`src/rtl/branch_resolve_unit.sv`:
```
// Branch resolution: turns the oldest in-flight mispredict into a squash pulse plus a
// held fetch redirect, and queues every resolved control instruction for predictor training.
module branch_resolve_unit #(
  parameter int SIZE_PC     = 32,
  parameter int SIZE_AL_LOG = 7,
  parameter int UPD_DEPTH   = 4
) (
  input  logic                   clk,
  input  logic                   reset,
  input  logic                   ctrlValid_i,
  input  logic [SIZE_PC-1:0]     pc_i,
  input  logic [SIZE_PC-1:0]     nextPC_i,
  input  logic                   direction_i,
  input  logic [7:0]             flags_i,
  input  logic [SIZE_AL_LOG-1:0] tag_i,
  input  logic [SIZE_AL_LOG-1:0] alHead_i,
  input  logic                   redirectAck_i,
  input  logic                   recoveryDone_i,
  input  logic                   updReady_i,
  output logic                   redirectValid_o,
  output logic [SIZE_PC-1:0]     redirectPC_o,
  output logic                   squash_o,
  output logic [SIZE_AL_LOG-1:0] squashTag_o,
  output logic                   busy_o,
  output logic                   updValid_o,
  output logic [SIZE_PC-1:0]     updPC_o,
  output logic [SIZE_PC-1:0]     updTarget_o,
  output logic                   updDir_o,
  output logic                   full_o,
  output logic [7:0]             drops_o
);

  localparam int IDX_W = $clog2(UPD_DEPTH);
  localparam int PTR_W = IDX_W + 1;
  localparam int ENT_W = 2 * SIZE_PC + 1;

  typedef enum logic [1:0] {S_IDLE, S_REDIRECT, S_RECOVER} state_e;

  state_e                 state_q, state_d;
  logic [SIZE_AL_LOG-1:0] ptag_q, ptag_d;
  logic [SIZE_PC-1:0]     ppc_q, ppc_d;
  logic                   squash_q, squash_d;

  logic [SIZE_AL_LOG-1:0] age_in, age_p;
  logic                   misp_in, older_in;
  logic                   unused_flags;

  // Ages are distances from the active-list head, so ordering survives tag wrap.
  assign age_in       = tag_i - alHead_i;
  assign age_p        = ptag_q - alHead_i;
  assign misp_in      = ctrlValid_i & flags_i[0] & flags_i[5];
  assign older_in     = age_in < age_p;
  assign unused_flags = ^{flags_i[7:6], flags_i[4:1]};

  always_ff @(posedge clk or posedge reset) begin
    if (reset) begin
      state_q  <= S_IDLE;
      ptag_q   <= '0;
      ppc_q    <= '0;
      squash_q <= 1'b0;
    end else begin
      state_q  <= state_d;
      ptag_q   <= ptag_d;
      ppc_q    <= ppc_d;
      squash_q <= squash_d;
    end
  end

  always_comb begin
    state_d  = state_q;
    ptag_d   = ptag_q;
    ppc_d    = ppc_q;
    squash_d = 1'b0;
    unique case (state_q)
      S_IDLE: begin
        if (misp_in) begin
          ptag_d   = tag_i;
          ppc_d    = nextPC_i;
          squash_d = 1'b1;
          state_d  = S_REDIRECT;
        end
      end
      S_REDIRECT: begin
        // An older mispredict wins over a same-cycle acknowledge of the stale target.
        if (misp_in && older_in) begin
          ptag_d   = tag_i;
          ppc_d    = nextPC_i;
          squash_d = 1'b1;
        end else if (redirectAck_i) begin
          state_d = S_RECOVER;
        end
      end
      S_RECOVER: begin
        if (misp_in && older_in) begin
          ptag_d   = tag_i;
          ppc_d    = nextPC_i;
          squash_d = 1'b1;
          state_d  = S_REDIRECT;
        end else if (recoveryDone_i) begin
          state_d = S_IDLE;
        end
      end
      default: state_d = S_IDLE;
    endcase
  end

  assign redirectValid_o = (state_q == S_REDIRECT);
  assign redirectPC_o    = ppc_q;
  assign squash_o        = squash_q;
  assign squashTag_o     = ptag_q;
  assign busy_o          = (state_q != S_IDLE);

  logic [ENT_W-1:0] mem_q [UPD_DEPTH];
  logic [PTR_W-1:0] wr_ptr_q, rd_ptr_q;
  logic [7:0]       drops_q;
  logic             empty, full, push, pop, accept, drop;
  logic [ENT_W-1:0] head;

  assign empty  = (wr_ptr_q == rd_ptr_q);
  assign full   = (wr_ptr_q[IDX_W-1:0] == rd_ptr_q[IDX_W-1:0]) &&
                  (wr_ptr_q[IDX_W] != rd_ptr_q[IDX_W]);
  // Results younger than the pending mispredict are wrong-path and never train.
  assign push   = ctrlValid_i & flags_i[5] & ~(busy_o && (age_in > age_p));
  assign pop    = ~empty & updReady_i;
  assign accept = push & (~full | pop);
  assign drop   = push & full & ~pop;

  always_ff @(posedge clk or posedge reset) begin
    if (reset) begin
      wr_ptr_q <= '0;
      rd_ptr_q <= '0;
      drops_q  <= '0;
      for (int i = 0; i < UPD_DEPTH; i++) mem_q[i] <= '0;
    end else begin
      if (accept) begin
        mem_q[wr_ptr_q[IDX_W-1:0]] <= {pc_i, nextPC_i, direction_i};
        wr_ptr_q                   <= wr_ptr_q + PTR_W'(1);
      end
      if (pop) rd_ptr_q <= rd_ptr_q + PTR_W'(1);
      if (drop && (drops_q != 8'hFF)) drops_q <= drops_q + 8'd1;
    end
  end

  assign head        = mem_q[rd_ptr_q[IDX_W-1:0]];
  assign updValid_o  = ~empty;
  assign updPC_o     = head[ENT_W-1 -: SIZE_PC];
  assign updTarget_o = head[SIZE_PC:1];
  assign updDir_o    = head[0];
  assign full_o      = full;
  assign drops_o     = drops_q;

endmodule

```
`config.mk`:
```
export PLATFORM = asap7
export DESIGN_NAME = branch_resolve_unit
export DESIGN_NICKNAME = d
export VERILOG_FILES = /design/src/rtl/branch_resolve_unit.sv
export SDC_FILE = /design/constraint.sdc
export NUM_CORES = 1
export LEC_CHECK = 0
export BUFFER_PORTS_ARGS = -buffer_cell BUFx2_ASAP7_75t_R
export CAP_MARGIN = 10
export CORE_MARGIN = 2
export CORE_UTILIZATION = 30
export CORNER = BC
export CTS_BUF_LIST = BUFx16f_ASAP7_75t_R
export CTS_CLUSTER_SIZE = 25
export DETAILED_ROUTE_END_ITERATION = 10
export GPL_TIMING_DRIVEN = 0
export PLACE_DENSITY = 0.53
export SLEW_MARGIN = 20
export SYNTH_ARGS = -nofsm -noshare
export SYNTH_HDL_FRONTEND = slang
export SYNTH_SLANG_ARGS = --single-unit
```
`constraint.sdc`:
```
# times in ps, capacitances in fF
create_clock -name clk -period 670 [get_ports clk]
set_input_delay 0 -clock clk [delete_from_list [all_inputs] [get_ports clk]]
set_output_delay 0 -clock clk [all_outputs]
set_load 3 [all_outputs]
```
`asap7_excerpts/config.mk`:
```
# Some lines of asap7/config.mk
# The design's config.mk overrides what is set with ?=.
export DONT_USE_CELLS          = *x1p*_ASAP7* *xp*_ASAP7*
export DONT_USE_CELLS          += SDF* ICG*
export IO_PLACER_H             ?= M4
export IO_PLACER_V             ?= M5
export PLACE_DENSITY ?= 0.60
export MIN_ROUTING_LAYER       ?= M2
export MIN_CLK_ROUTING_LAYER   ?= M4
export MAX_ROUTING_LAYER       ?= M7
```
`asap7_excerpts/tech.lef`:
```
# Some lines of asap7/lef/asap7_tech_1x_201209.lef
LAYER M1
  TYPE ROUTING ;
  DIRECTION VERTICAL ;
  PITCH 0.036 ;
  WIDTH 0.018 ;
END M1
LAYER M2
  TYPE ROUTING ;
  DIRECTION HORIZONTAL ;
  WIDTH 0.018 ;
  PITCH 0.045 0.036 ;
END M2
LAYER M3
  TYPE ROUTING ;
  DIRECTION VERTICAL ;
  PITCH 0.036 ;
  WIDTH 0.018 ;
END M3
LAYER M4
  TYPE ROUTING ;
  DIRECTION HORIZONTAL ;
  PITCH 0.048 ;
  WIDTH 0.024 ;
END M4
LAYER M5
  TYPE ROUTING ;
  DIRECTION VERTICAL ;
  PITCH 0.048 ;
  WIDTH 0.024 ;
END M5
LAYER M6
  TYPE ROUTING ;
  DIRECTION HORIZONTAL ;
  PITCH 0.064 ;
  WIDTH 0.032 ;
END M6
LAYER M7
  TYPE ROUTING ;
  DIRECTION VERTICAL ;
  PITCH 0.064 ;
  WIDTH 0.032 ;
  TYPE ROUTING ;
  DIRECTION VERTICAL ;
END M7
# Some lines of asap7/lef/asap7sc7p5t_28_R_1x_220121a.lef
SITE asap7sc7p5t
  CLASS CORE ;
  SIZE 0.054 BY 0.270 ;
END asap7sc7p5t
```
`asap7_excerpts/setRC.tcl`:
```
# Some lines of asap7/setRC.tcl
# Resistance in kohm and capacitance in fF, per um of wire. Final timing uses extracted values instead.
set_layer_rc -layer M2 -resistance 4.62311E-02 -capacitance 1.84542E-01
set_layer_rc -layer M3 -resistance 3.63251E-02 -capacitance 1.53955E-01
set_layer_rc -layer M4 -resistance 2.03083E-02 -capacitance 1.89434E-01
set_layer_rc -layer M5 -resistance 1.93005E-02 -capacitance 1.71593E-01
set_layer_rc -layer M6 -resistance 1.18619E-02 -capacitance 1.76146E-01
set_layer_rc -layer M7 -resistance 1.25311E-02 -capacitance 1.47030E-01
set_wire_rc -signal -resistance 3.23151E-02 -capacitance 1.73323E-01
set_wire_rc -clock -resistance 5.13971E-02 -capacitance 1.44549E-01
```
`asap7_excerpts/cells.lib`:
```
/* Excerpt of the cell library that the flow read, with its values unchanged. Cells: for some kinds
   of gate, the type with the most instances after synthesis. It also covers part of the worst setup
   path after layout. Some of that path's arcs have their delay table, with only the index points
   near the path's slews and loads. Where several tables fit an arc's edges, the slowest sets its
   delay; tables that set no delay on this path are left out. The other tables are samples, cut to
   their first index points. All files have the units and conditions of the first. Everything else
   is left out. */
/* asap7/lib/NLDM/asap7sc7p5t_AO_RVT_FF_nldm_211120.lib.gz */
library (asap7sc7p5t_AO_RVT_FF_nldm_211120) {
  delay_model : table_lookup;
  capacitive_load_unit (1,ff);
  leakage_power_unit : "1pW";
  time_unit : "1ps";
  voltage_unit : "1V";
  input_threshold_pct_fall : 50;
  input_threshold_pct_rise : 50;
  nom_temperature : 0;
  nom_voltage : 0.77;
  output_threshold_pct_fall : 50;
  output_threshold_pct_rise : 50;
  slew_lower_threshold_pct_fall : 10;
  slew_lower_threshold_pct_rise : 10;
  slew_upper_threshold_pct_fall : 90;
  slew_upper_threshold_pct_rise : 90;
  operating_conditions (PVT_0P77V_0C) {
    process : 1;
    temperature : 0;
    voltage : 0.77;
  }
  lu_table_template (delay_template_7x7_x1) {
    variable_1 : input_net_transition;
    variable_2 : total_output_net_capacitance;
  }
  cell (AO21x1_ASAP7_75t_R) {
    area : 0.08748;
    leakage_power () {
      value : 82.0151;
    }
    pin (Y) {
      direction : output;
      function : "(A1 * A2) + (B)";
      max_capacitance : 46.08;
    }
    pin (A1) {
      direction : input;
      capacitance : 0.620008;
    }
    pin (A2) {
      direction : input;
      capacitance : 0.634173;
    }
    pin (B) {
      direction : input;
      capacitance : 0.634463;
    }
  }
  cell (AOI22x1_ASAP7_75t_R) {
    area : 0.1458;
    pin (Y) {
      direction : output;
      function : "(!A1 * !B1) + (!A1 * !B2) + (!A2 * !B1) + (!A2 * !B2)";
      max_capacitance : 46.08;
      timing () {
        related_pin : "A1";
        timing_sense : negative_unate;
        timing_type : combinational;
        when : "(A2 * !B1 * B2)";
        cell_fall (delay_template_7x7_x1) {
          index_1 ("10, 20, 40, 80");
          index_2 ("2.88, 5.76");
          values ( \
            "11.5702, 17.4599", \
            "13.3392, 19.4239", \
            "16.0072, 22.9095", \
            "19.7349, 27.998" \
          );
        }
      }
    }
    pin (A1) {
      direction : input;
      capacitance : 1.19891;
    }
    pin (A2) {
      direction : input;
      capacitance : 1.33496;
    }
    pin (B1) {
      direction : input;
      capacitance : 1.10319;
    }
    pin (B2) {
      direction : input;
      capacitance : 1.24856;
    }
  }
}
/* asap7/lib/NLDM/asap7sc7p5t_INVBUF_RVT_FF_nldm_220122.lib.gz */
library (asap7sc7p5t_INVBUF_RVT_FF_nldm_211120) {
  lu_table_template (delay_template_7x7_x1) {
    variable_1 : input_net_transition;
    variable_2 : total_output_net_capacitance;
  }
  cell (BUFx3_ASAP7_75t_R) {
    area : 0.08748;
    pin (Y) {
      direction : output;
      function : "A";
      max_capacitance : 92.16;
      timing () {
        related_pin : "A";
        timing_sense : positive_unate;
        timing_type : combinational;
        cell_fall (delay_template_7x7_x1) {
          index_1 ("10, 20, 40, 80");
          index_2 ("11.52, 23.04");
          values ( \
            "22.91, 31.9999", \
            "26.0084, 35.091", \
            "30.9357, 40.0614", \
            "37.8172, 47.0131" \
          );
        }
      }
    }
    pin (A) {
      direction : input;
      capacitance : 0.693513;
    }
  }
  cell (INVx1_ASAP7_75t_R) {
    area : 0.04374;
    leakage_power () {
      value : 32.6162;
    }
    pin (Y) {
      direction : output;
      function : "!A";
      max_capacitance : 46.08;
    }
    pin (A) {
      direction : input;
      capacitance : 0.683716;
    }
  }
}
/* asap7/lib/NLDM/asap7sc7p5t_OA_RVT_FF_nldm_211120.lib.gz */
library (asap7sc7p5t_OA_RVT_FF_nldm_211120) {
  lu_table_template (delay_template_7x7_x1) {
    variable_1 : input_net_transition;
    variable_2 : total_output_net_capacitance;
  }
  cell (OA21x2_ASAP7_75t_R) {
    area : 0.10206;
    leakage_power () {
      value : 118.393;
    }
    pin (Y) {
      direction : output;
      function : "(A1 * B) + (A2 * B)";
      max_capacitance : 92.16;
    }
    pin (A1) {
      direction : input;
      capacitance : 0.618357;
    }
    pin (A2) {
      direction : input;
      capacitance : 0.64849;
    }
    pin (B) {
      direction : input;
      capacitance : 0.636321;
    }
  }
  cell (OAI21x1_ASAP7_75t_R) {
    area : 0.11664;
    pin (Y) {
      direction : output;
      function : "(!A1 * !A2) + (!B)";
      max_capacitance : 46.08;
      timing () {
        related_pin : "A2";
        timing_sense : negative_unate;
        timing_type : combinational;
        cell_rise (delay_template_7x7_x1) {
          index_1 ("10, 20, 40, 80, 160");
          index_2 ("0.72, 1.44, 2.88, 5.76");
          values ( \
            "8.79694, 10.7015, 14.4116, 21.754", \
            "10.6223, 12.7978, 16.8088, 24.1873", \
            "13.2696, 15.9262, 20.5735, 28.794", \
            "17.2274, 20.5181, 26.2519, 36.0986", \
            "23.354, 27.4966, 34.5892, 46.7621" \
          );
        }
      }
    }
    pin (A1) {
      direction : input;
      capacitance : 1.23921;
    }
    pin (A2) {
      direction : input;
      capacitance : 1.07892;
    }
    pin (B) {
      direction : input;
      capacitance : 1.37889;
    }
  }
}
/* asap7/lib/NLDM/asap7sc7p5t_SIMPLE_RVT_FF_nldm_211120.lib.gz */
library (asap7sc7p5t_SIMPLE_RVT_FF_nldm_250407) {
  lu_table_template (delay_template_7x7) {
    variable_1 : input_net_transition;
    variable_2 : total_output_net_capacitance;
  }
  cell (FAx1_ASAP7_75t_R) {
    area : 0.20412;
    pin (CON) {
      direction : output;
      function : "(!A * !B) + (!A * !CI) + (!B * !CI)";
      max_capacitance : 46.08;
      timing () {
        related_pin : "CI";
        timing_sense : negative_unate;
        timing_type : combinational;
        when : "(A * !B)";
        cell_fall (delay_template_7x7) {
          index_1 ("20, 40");
          index_2 ("2.88, 5.76");
          values ( \
            "24.4997, 36.3204", \
            "30.4684, 42.4802" \
          );
        }
      }
    }
    pin (SN) {
      direction : output;
      function : "(A * B * !CI) + (A * !B * CI) + (!A * B * CI) + (!A * !B * !CI)";
      max_capacitance : 46.08;
    }
    pin (A) {
      direction : input;
      capacitance : 2.04328;
    }
    pin (B) {
      direction : input;
      capacitance : 2.24198;
    }
    pin (CI) {
      direction : input;
      capacitance : 1.65129;
    }
  }
  cell (NAND2x1_ASAP7_75t_R) {
    area : 0.08748;
    pin (Y) {
      direction : output;
      function : "(!A) + (!B)";
      max_capacitance : 46.08;
      timing () {
        related_pin : "A";
        timing_sense : negative_unate;
        timing_type : combinational;
        cell_rise (delay_template_7x7) {
          index_1 ("20, 40, 80");
          index_2 ("0.72, 1.44, 2.88, 5.76");
          values ( \
            "12.2943, 14.6909, 18.764, 26.4519", \
            "16.4925, 19.5726, 24.8797, 33.49", \
            "22.6271, 26.6672, 33.6571, 44.9163" \
          );
        }
      }
    }
    pin (A) {
      direction : input;
      capacitance : 1.07898;
    }
    pin (B) {
      direction : input;
      capacitance : 1.08055;
    }
  }
  cell (OR5x1_ASAP7_75t_R) {
    area : 0.11664;
    pin (Y) {
      direction : output;
      function : "(A) + (B) + (C) + (D) + (E)";
      max_capacitance : 46.08;
      timing () {
        related_pin : "E";
        timing_sense : positive_unate;
        timing_type : combinational;
        cell_fall (delay_template_7x7) {
          index_1 ("5, 10");
          index_2 ("2.88, 5.76, 11.52");
          values ( \
            "39.835, 48.3359, 63.0679", \
            "40.6736, 49.1681, 63.9006" \
          );
        }
      }
    }
    pin (A) {
      direction : input;
      capacitance : 0.56734;
    }
    pin (B) {
      direction : input;
      capacitance : 0.522478;
    }
    pin (C) {
      direction : input;
      capacitance : 0.520474;
    }
    pin (D) {
      direction : input;
      capacitance : 0.52088;
    }
    pin (E) {
      direction : input;
      capacitance : 0.561649;
    }
  }
  cell (XNOR2x2_ASAP7_75t_R) {
    area : 0.16038;
    pin (Y) {
      direction : output;
      function : "(A * B) + (!A * !B)";
      max_capacitance : 92.16;
      timing () {
        related_pin : "B";
        timing_sense : non_unate;
        timing_type : combinational;
        cell_rise (delay_template_7x7) {
          index_1 ("5, 10, 20");
          index_2 ("1.44, 2.88");
          values ( \
            "20.2804, 22.5535", \
            "21.748, 24.0141", \
            "24.3823, 26.647" \
          );
        }
      }
    }
    pin (A) {
      direction : input;
      capacitance : 1.08224;
    }
    pin (B) {
      direction : input;
      capacitance : 1.01434;
    }
  }
}
/* asap7/lib/NLDM/asap7sc7p5t_SEQ_RVT_FF_nldm_220123.lib */
library (asap7sc7p5t_SEQ_RVT_FF_nldm_220123) {
  power_lut_template (passive_power_template_7x1) {
    variable_1 : input_transition_time;
  }
  cell (DFFASRHQNx1_ASAP7_75t_R) {
    area : 0.37908;
    leakage_power () {
      value : 190.671;
    }
    pin (QN) {
      direction : output;
      function : "IQN";
      max_capacitance : 46.08;
    }
    pin (CLK) {
      direction : input;
      capacitance : 0.503152;
      internal_power () {
        when : "(!D * !RESETN * !SETN * !QN)";
        rise_power (passive_power_template_7x1) {
          index_1 ("5, 10, 20");
          values ( \
            "0.3345, 0.32966, 0.324972" \
          );
        }
      }
    }
    pin (D) {
      direction : input;
      capacitance : 0.623429;
    }
    pin (RESETN) {
      direction : input;
      capacitance : 0.802909;
    }
    pin (SETN) {
      direction : input;
      capacitance : 1.16446;
    }
    ff (IQN,IQNN) {
      clear : "!SETN";
      clocked_on : "CLK";
      next_state : "!D";
      preset : "!RESETN";
    }
  }
}
```
[Cells and area after synthesis, for the excerpt's cell types]
Instances and area
  DFFASRHQNx1: count 316, total area 119.789 sq um
  OA21x2: count 270, total area 27.556 sq um
  AO21x1: count 266, total area 23.270 sq um
  INVx1: count 264, total area 11.547 sq um
  NAND2x1: count 116, total area 10.148 sq um
  OAI21x1: count 68, total area 7.932 sq um
  XNOR2x2: count 23, total area 3.689 sq um
  BUFx3: count 11, total area 0.962 sq um
  AOI22x1: count 3, total area 0.437 sq um
  FAx1: count 2, total area 0.408 sq um
  OR5x1: count 1, total area 0.117 sq um
  other types (32): count 492, total area 50.651 sq um
  total: count 1832, total area 256.506 sq um

[Slew, load and delay along the final worst setup path]
Extracted parasitics: loads include the wires, and delays are computed at the effective capacitance, not at the whole load.
Launch
  path type: register -> register
  launch clock arrival: 61.3 ps
Arc by arc
  DFFASRHQNx1: pins CLK -> QN, transitions rise -> fall, input wire delay 0.0 ps, input slew 14.6 ps, fanout 6, load capacitance 6.47 fF, cell delay 60.6 ps, arrival at the output 121.9 ps
  NAND2x1: pins A -> Y, transitions fall -> rise, input wire delay 1.2 ps, input slew 45.9 ps, fanout 2, load capacitance 2.43 fF, cell delay 24.4 ps, arrival at the output 147.5 ps
  FAx1: pins CI -> CON, transitions rise -> fall, input wire delay 0.2 ps, input slew 27.6 ps, fanout 3, load capacitance 3.88 fF, cell delay 30.7 ps, arrival at the output 178.4 ps
  MAJx2: pins C -> Y, transitions fall -> fall, input wire delay 0.5 ps, input slew 47.0 ps, fanout 2, load capacitance 2.75 fF, cell delay 30.4 ps, arrival at the output 209.3 ps
  MAJx2: pins C -> Y, transitions fall -> fall, input wire delay 0.4 ps, input slew 12.7 ps, fanout 2, load capacitance 2.00 fF, cell delay 22.4 ps, arrival at the output 232.1 ps
  XNOR2x2: pins B -> Y, transitions fall -> rise, input wire delay 0.1 ps, input slew 10.7 ps, fanout 2, load capacitance 2.34 fF, cell delay 23.3 ps, arrival at the output 255.5 ps
  NOR3x1: pins A -> Y, transitions rise -> fall, input wire delay 0.2 ps, input slew 11.8 ps, fanout 2, load capacitance 1.48 fF, cell delay 10.5 ps, arrival at the output 266.2 ps
  OR4x1: pins D -> Y, transitions fall -> fall, input wire delay 0.2 ps, input slew 23.0 ps, fanout 1, load capacitance 0.74 fF, cell delay 28.2 ps, arrival at the output 294.5 ps
  OR5x1: pins E -> Y, transitions fall -> fall, input wire delay 0.1 ps, input slew 9.9 ps, fanout 5, load capacitance 4.53 fF, cell delay 45.2 ps, arrival at the output 339.8 ps
  OAI21x1: pins A2 -> Y, transitions fall -> rise, input wire delay 0.7 ps, input slew 32.5 ps, fanout 5, load capacitance 5.01 fF, cell delay 24.7 ps, arrival at the output 365.1 ps
  AOI22x1: pins A1 -> Y, transitions rise -> fall, input wire delay 0.9 ps, input slew 37.9 ps, fanout 4, load capacitance 4.91 fF, cell delay 19.9 ps, arrival at the output 386.0 ps
  BUFx3: pins A -> Y, transitions fall -> fall, input wire delay 1.0 ps, input slew 32.4 ps, fanout 10, load capacitance 11.91 fF, cell delay 28.2 ps, arrival at the output 415.2 ps
  BUFx2: pins A -> Y, transitions fall -> fall, input wire delay 0.9 ps, input slew 25.3 ps, fanout 10, load capacitance 14.81 fF, cell delay 33.2 ps, arrival at the output 449.3 ps
  OAI21x1: pins A2 -> Y, transitions fall -> rise, input wire delay 6.1 ps, input slew 47.7 ps, fanout 1, load capacitance 0.75 fF, cell delay 14.1 ps, arrival at the output 469.5 ps
  OA21x2: pins B -> Y, transitions rise -> rise, input wire delay 0.0 ps, input slew 18.6 ps, fanout 1, load capacitance 0.66 fF, cell delay 17.3 ps, arrival at the output 486.8 ps
  BUFx2: pins A -> Y, transitions rise -> rise, input wire delay 0.0 ps, input slew 7.2 ps, fanout 1, load capacitance 0.92 fF, cell delay 12.6 ps, arrival at the output 499.5 ps
End of the path
  data arrival time: 499.6 ps
  required time: 713.8 ps
  setup slack: 214.1 ps

==> flow_metrics.env <==
export IMPL_r2r_start="squashTag_o[0]$_DFFE_PP0P_"
export IMPL_routed_wl_um=7840
export IMPL_dp_cells=2620
export IMPL_whs_ps=3.47
export IMPL_fin_nets=2864
export IMPL_end_kind="flip-flop"
export IMPL_swShare_pct=39.6
export IMPL_ys_seq_area_share_pct=46.7
export IMPL_place_area_um2=295
export IMPL_grt_overflow=0
export IMPL_power_internal_w=0.00295
export IMPL_yosys_warnings=1
export IMPL_switchingPower_w=0.00193
export IMPL_vdd_drop_max_mv=4.80
export IMPL_worst_r2r_path_depth=15
export IMPL_post_dp_hpwl_um=5460
export IMPL_first_global_vias=19500
export IMPL_combPwrFrac_pct=58.7
export IMPL_path_max_fanout=10
export IMPL_grt_util_all_layers_pct=8.22
export IMPL_yosysTopAreaCellShare_pct=46.7
export IMPL_endpoint="mem_q[187]$_DFFE_PP0P_"
export IMPL_synth_cell_area_um2=257
export IMPL_final_area_um2=332
export IMPL_max_cap_violations=0
export IMPL_worst_r2r_setup_slack_ps=214
export IMPL_dieArea_um2=1100
export IMPL_grt_use_m4_pct=2.11
export IMPL_powerDensity_nw_per_um2=14700
export IMPL_root_buffer="BUFx16f"
export IMPL_report_final_setup_viol=0
export IMPL_worst_setup_path_start_kind="flip-flop"
export IMPL_rsz0062_at_grt="false"
export IMPL_ys_top_cells_by_count="DFFASRHQNx1 (316), OA21x2 (270), AO21x1 (266)"
export IMPL_status="finished clean"
export IMPL_slew_headroom_pct=62.5
export IMPL_drc=0
export IMPL_synth_seq_cells=316
export IMPL_dr_wl_m4_um=746
export IMPL_hp_class="input port to flip-flop"
export IMPL_synth_cell_type_count=43
export IMPL_fin_ws_ps=214
export IMPL_ctsHoldBuffers=394
export IMPL_ys_top_cells_by_area="DFFASRHQNx1 (47%), OA21x2 (11%), AO21x1 (9.1%)"
export IMPL_leakage_nw=163
export IMPL_cts_tree="built"
export IMPL_stdcell_count=3048
export IMPL_timing_rr_end="mem_q[187]$_DFFE_PP0P_"
export IMPL_required_ps=714
export IMPL_antenna_cells=0
export IMPL_clock_sinks=316
export IMPL_grt_pass1_wl_um=11500
export IMPL_setup_tns_final_ps=0
export IMPL_wl_m3_um=3820
export IMPL_clk_pin_slew_ps=15
export IMPL_insertion_delay_ps=61
export IMPL_dp_slack_ps=236
export IMPL_portBuffers=198
export IMPL_busiest_layer="M2"
export IMPL_clock_power_share_pct=11.8
export IMPL_cts_buffer_depth=3
export IMPL_ant_nets=0
export IMPL_vias=21200
export IMPL_avgSynthCellArea_um2=0.140
export IMPL_routedWlPerCell_um=2.57
export IMPL_rows=107
export IMPL_grt_max_degree=47
export IMPL_drive_gt1_share_pct=43.4
export IMPL_synthCells=1832
export IMPL_critPathLaunch="squashTag_o[0]$_DFFE_PP0P_"
export IMPL_finalMaxSlewViolations=0
export IMPL_areaGrowthSynthToFinish_pct=29.2
export IMPL_coreArea_um2=842
export IMPL_synth_flop_cell="DFFASRHQNx1"
export IMPL_max_slew_worst_pin_slew_ps=120
export IMPL_die_w_um=33.2
export IMPL_max_freq_mhz=2190
export IMPL_first_iter_violations=477
export IMPL_worst_setup_path_type="flip-flop to flip-flop"
export IMPL_gr_usage_m3_pct=17.2
export IMPL_cts_setup_buffers=0
export IMPL_gp_congestion=0.558
export IMPL_m2_usage_pct=19.0
export IMPL_period_share_pct=68.0
export IMPL_cp_arrival_ps=500
export IMPL_fin_crit_ps=456
export IMPL_finClkSkew_ps=7.93
export IMPL_firstDrtPassIters=4
export IMPL_viasPerCell=6.94
export IMPL_die_y_um=33.2
export IMPL_htreeDepth=1
export IMPL_io_pins=210
export IMPL_cts_resized=0
export IMPL_m2Wirelength_um=3050
export IMPL_async_flop_share_pct=100
export IMPL_cts_buffers=21
export IMPL_yosysMostFrequentCell="DFFASRHQNx1"
export IMPL_synth_top_area_cell="DFFASRHQNx1"
export IMPL_fillers=4290
export IMPL_initial_utilization_pct=30.4
export IMPL_hold_viol_final=0
export IMPL_seqPwrFrac_pct=29.5
power groups by stage:
stage	Clock, W	Combinational [W]	Sequential (W)
finish	0.000577	0.00287	0.00144
global placement	0	0.00271	0.00149
detailed placement	0	0.00274	0.00146
CTS	0.000586	0.00289	0.00144
global route	0.000608	0.00300	0.00146
floorplan	0	0.00218	0.00146
flip-flops by register name (all words and copies together), names as in the netlist:
signal        count
squash_o          1
drops_o           8
squashTag_o       7
mem_q           260
wr_ptr_q          3
rd_ptr_q          3
redirectPC_o     32
state_q           2
metrics by stage:
stage / utilization, % / power [W]
6_report: 39.4 / 0.00489
5_1_grt: 39.4 / 0.00507
4_1_cts: 39.4 / 0.00491
3_5_place_dp: 35.0 / 0.00419
3_3_place_gp: 34.7 / 0.00421
2_1_floorplan: - / 0.00364
metal layers:
metal,part of all wire (%),vias to the layer above
M2,39,12000
M7,0,-
M1,-,7655
M6,0,0
M3,49,1293
M5,2.8,2
M4,9.5,184
worst min path at each step:
stage | start | endpoint | slack (ps) | cells after the start
finish | pc_i[22] | mem_q[250]$_DFFE_PP0P_ | 3 | 6
floorplan | updReady_i | rd_ptr_q[0]$_DFFE_PP0P_ | 2 | 2
global placement | tag_i[6] | squashTag_o[6]$_DFFE_PP0P_ | 20 | 3
global route | pc_i[22] | mem_q[250]$_DFFE_PP0P_ | 3 | 6
CTS | tag_i[0] | squashTag_o[0]$_DFFE_PP0P_ | 0.02 | 7
detailed placement | redirectAck_i | state_q[1]$_DFFE_PP0P_ | 20 | 3
cells by family after synthesis:
logic type | Yosys count | share of synthesized area (%)
AOI/OAI and AO/OA | 745 | 30.3
xor gates and xnor gates | 30 | 1.88
adders and majority gates | 9 | 0.517
buffers and inverters | 417 | 9.65
DFF | 316 | 46.7
other | 1 | 0.0171
and+or+nand+nor | 314 | 11.0
final cells by class:
cell class | count | area [µm²] | share of cell area (%)
Sequential cell | 316 | 120 | 36.1
Multi-Input combinational cell | 1098 | 112 | 33.8
Timing Repair Buffer | 599 | 45.4 | 13.7
Tie cell | 316 | 13.8 | 4.17
Buffer | 152 | 13.2 | 3.97
Inverter | 265 | 11.6 | 3.51
Tap cell | 268 | 7.81 | 2.36
Clock buffer | 21 | 6.74 | 2.03
Clock inverter | 13 | 1.24 | 0.374
critical path, cell delays in order, from the launching register on:
cell,delay (ps)
DFFASRHQNx1,61
NAND2x1,24
FAx1,31
MAJx2,30
MAJx2,22
XNOR2x2,23
NOR3x1,10
OR4x1,28
OR5x1,45
OAI21x1,25
AOI22x1,20
BUFx3,28
BUFx2,33
OAI21x1,14
OA21x2,17
BUFx2,13
placed cells by master (no fill, tap or decap), drive strengths merged, types with 23 or more instances in the layout:
cell	count
BUF	772
DFFASRHQN	316
TIEHI	316
INV	277
OA21	270
AO21	266
NAND2	118
OR3	76
OA211	74
OAI21	68
NOR2	67
OAI22	39
XNOR2	23
Note: power is estimated with default switching activity, not from simulation.
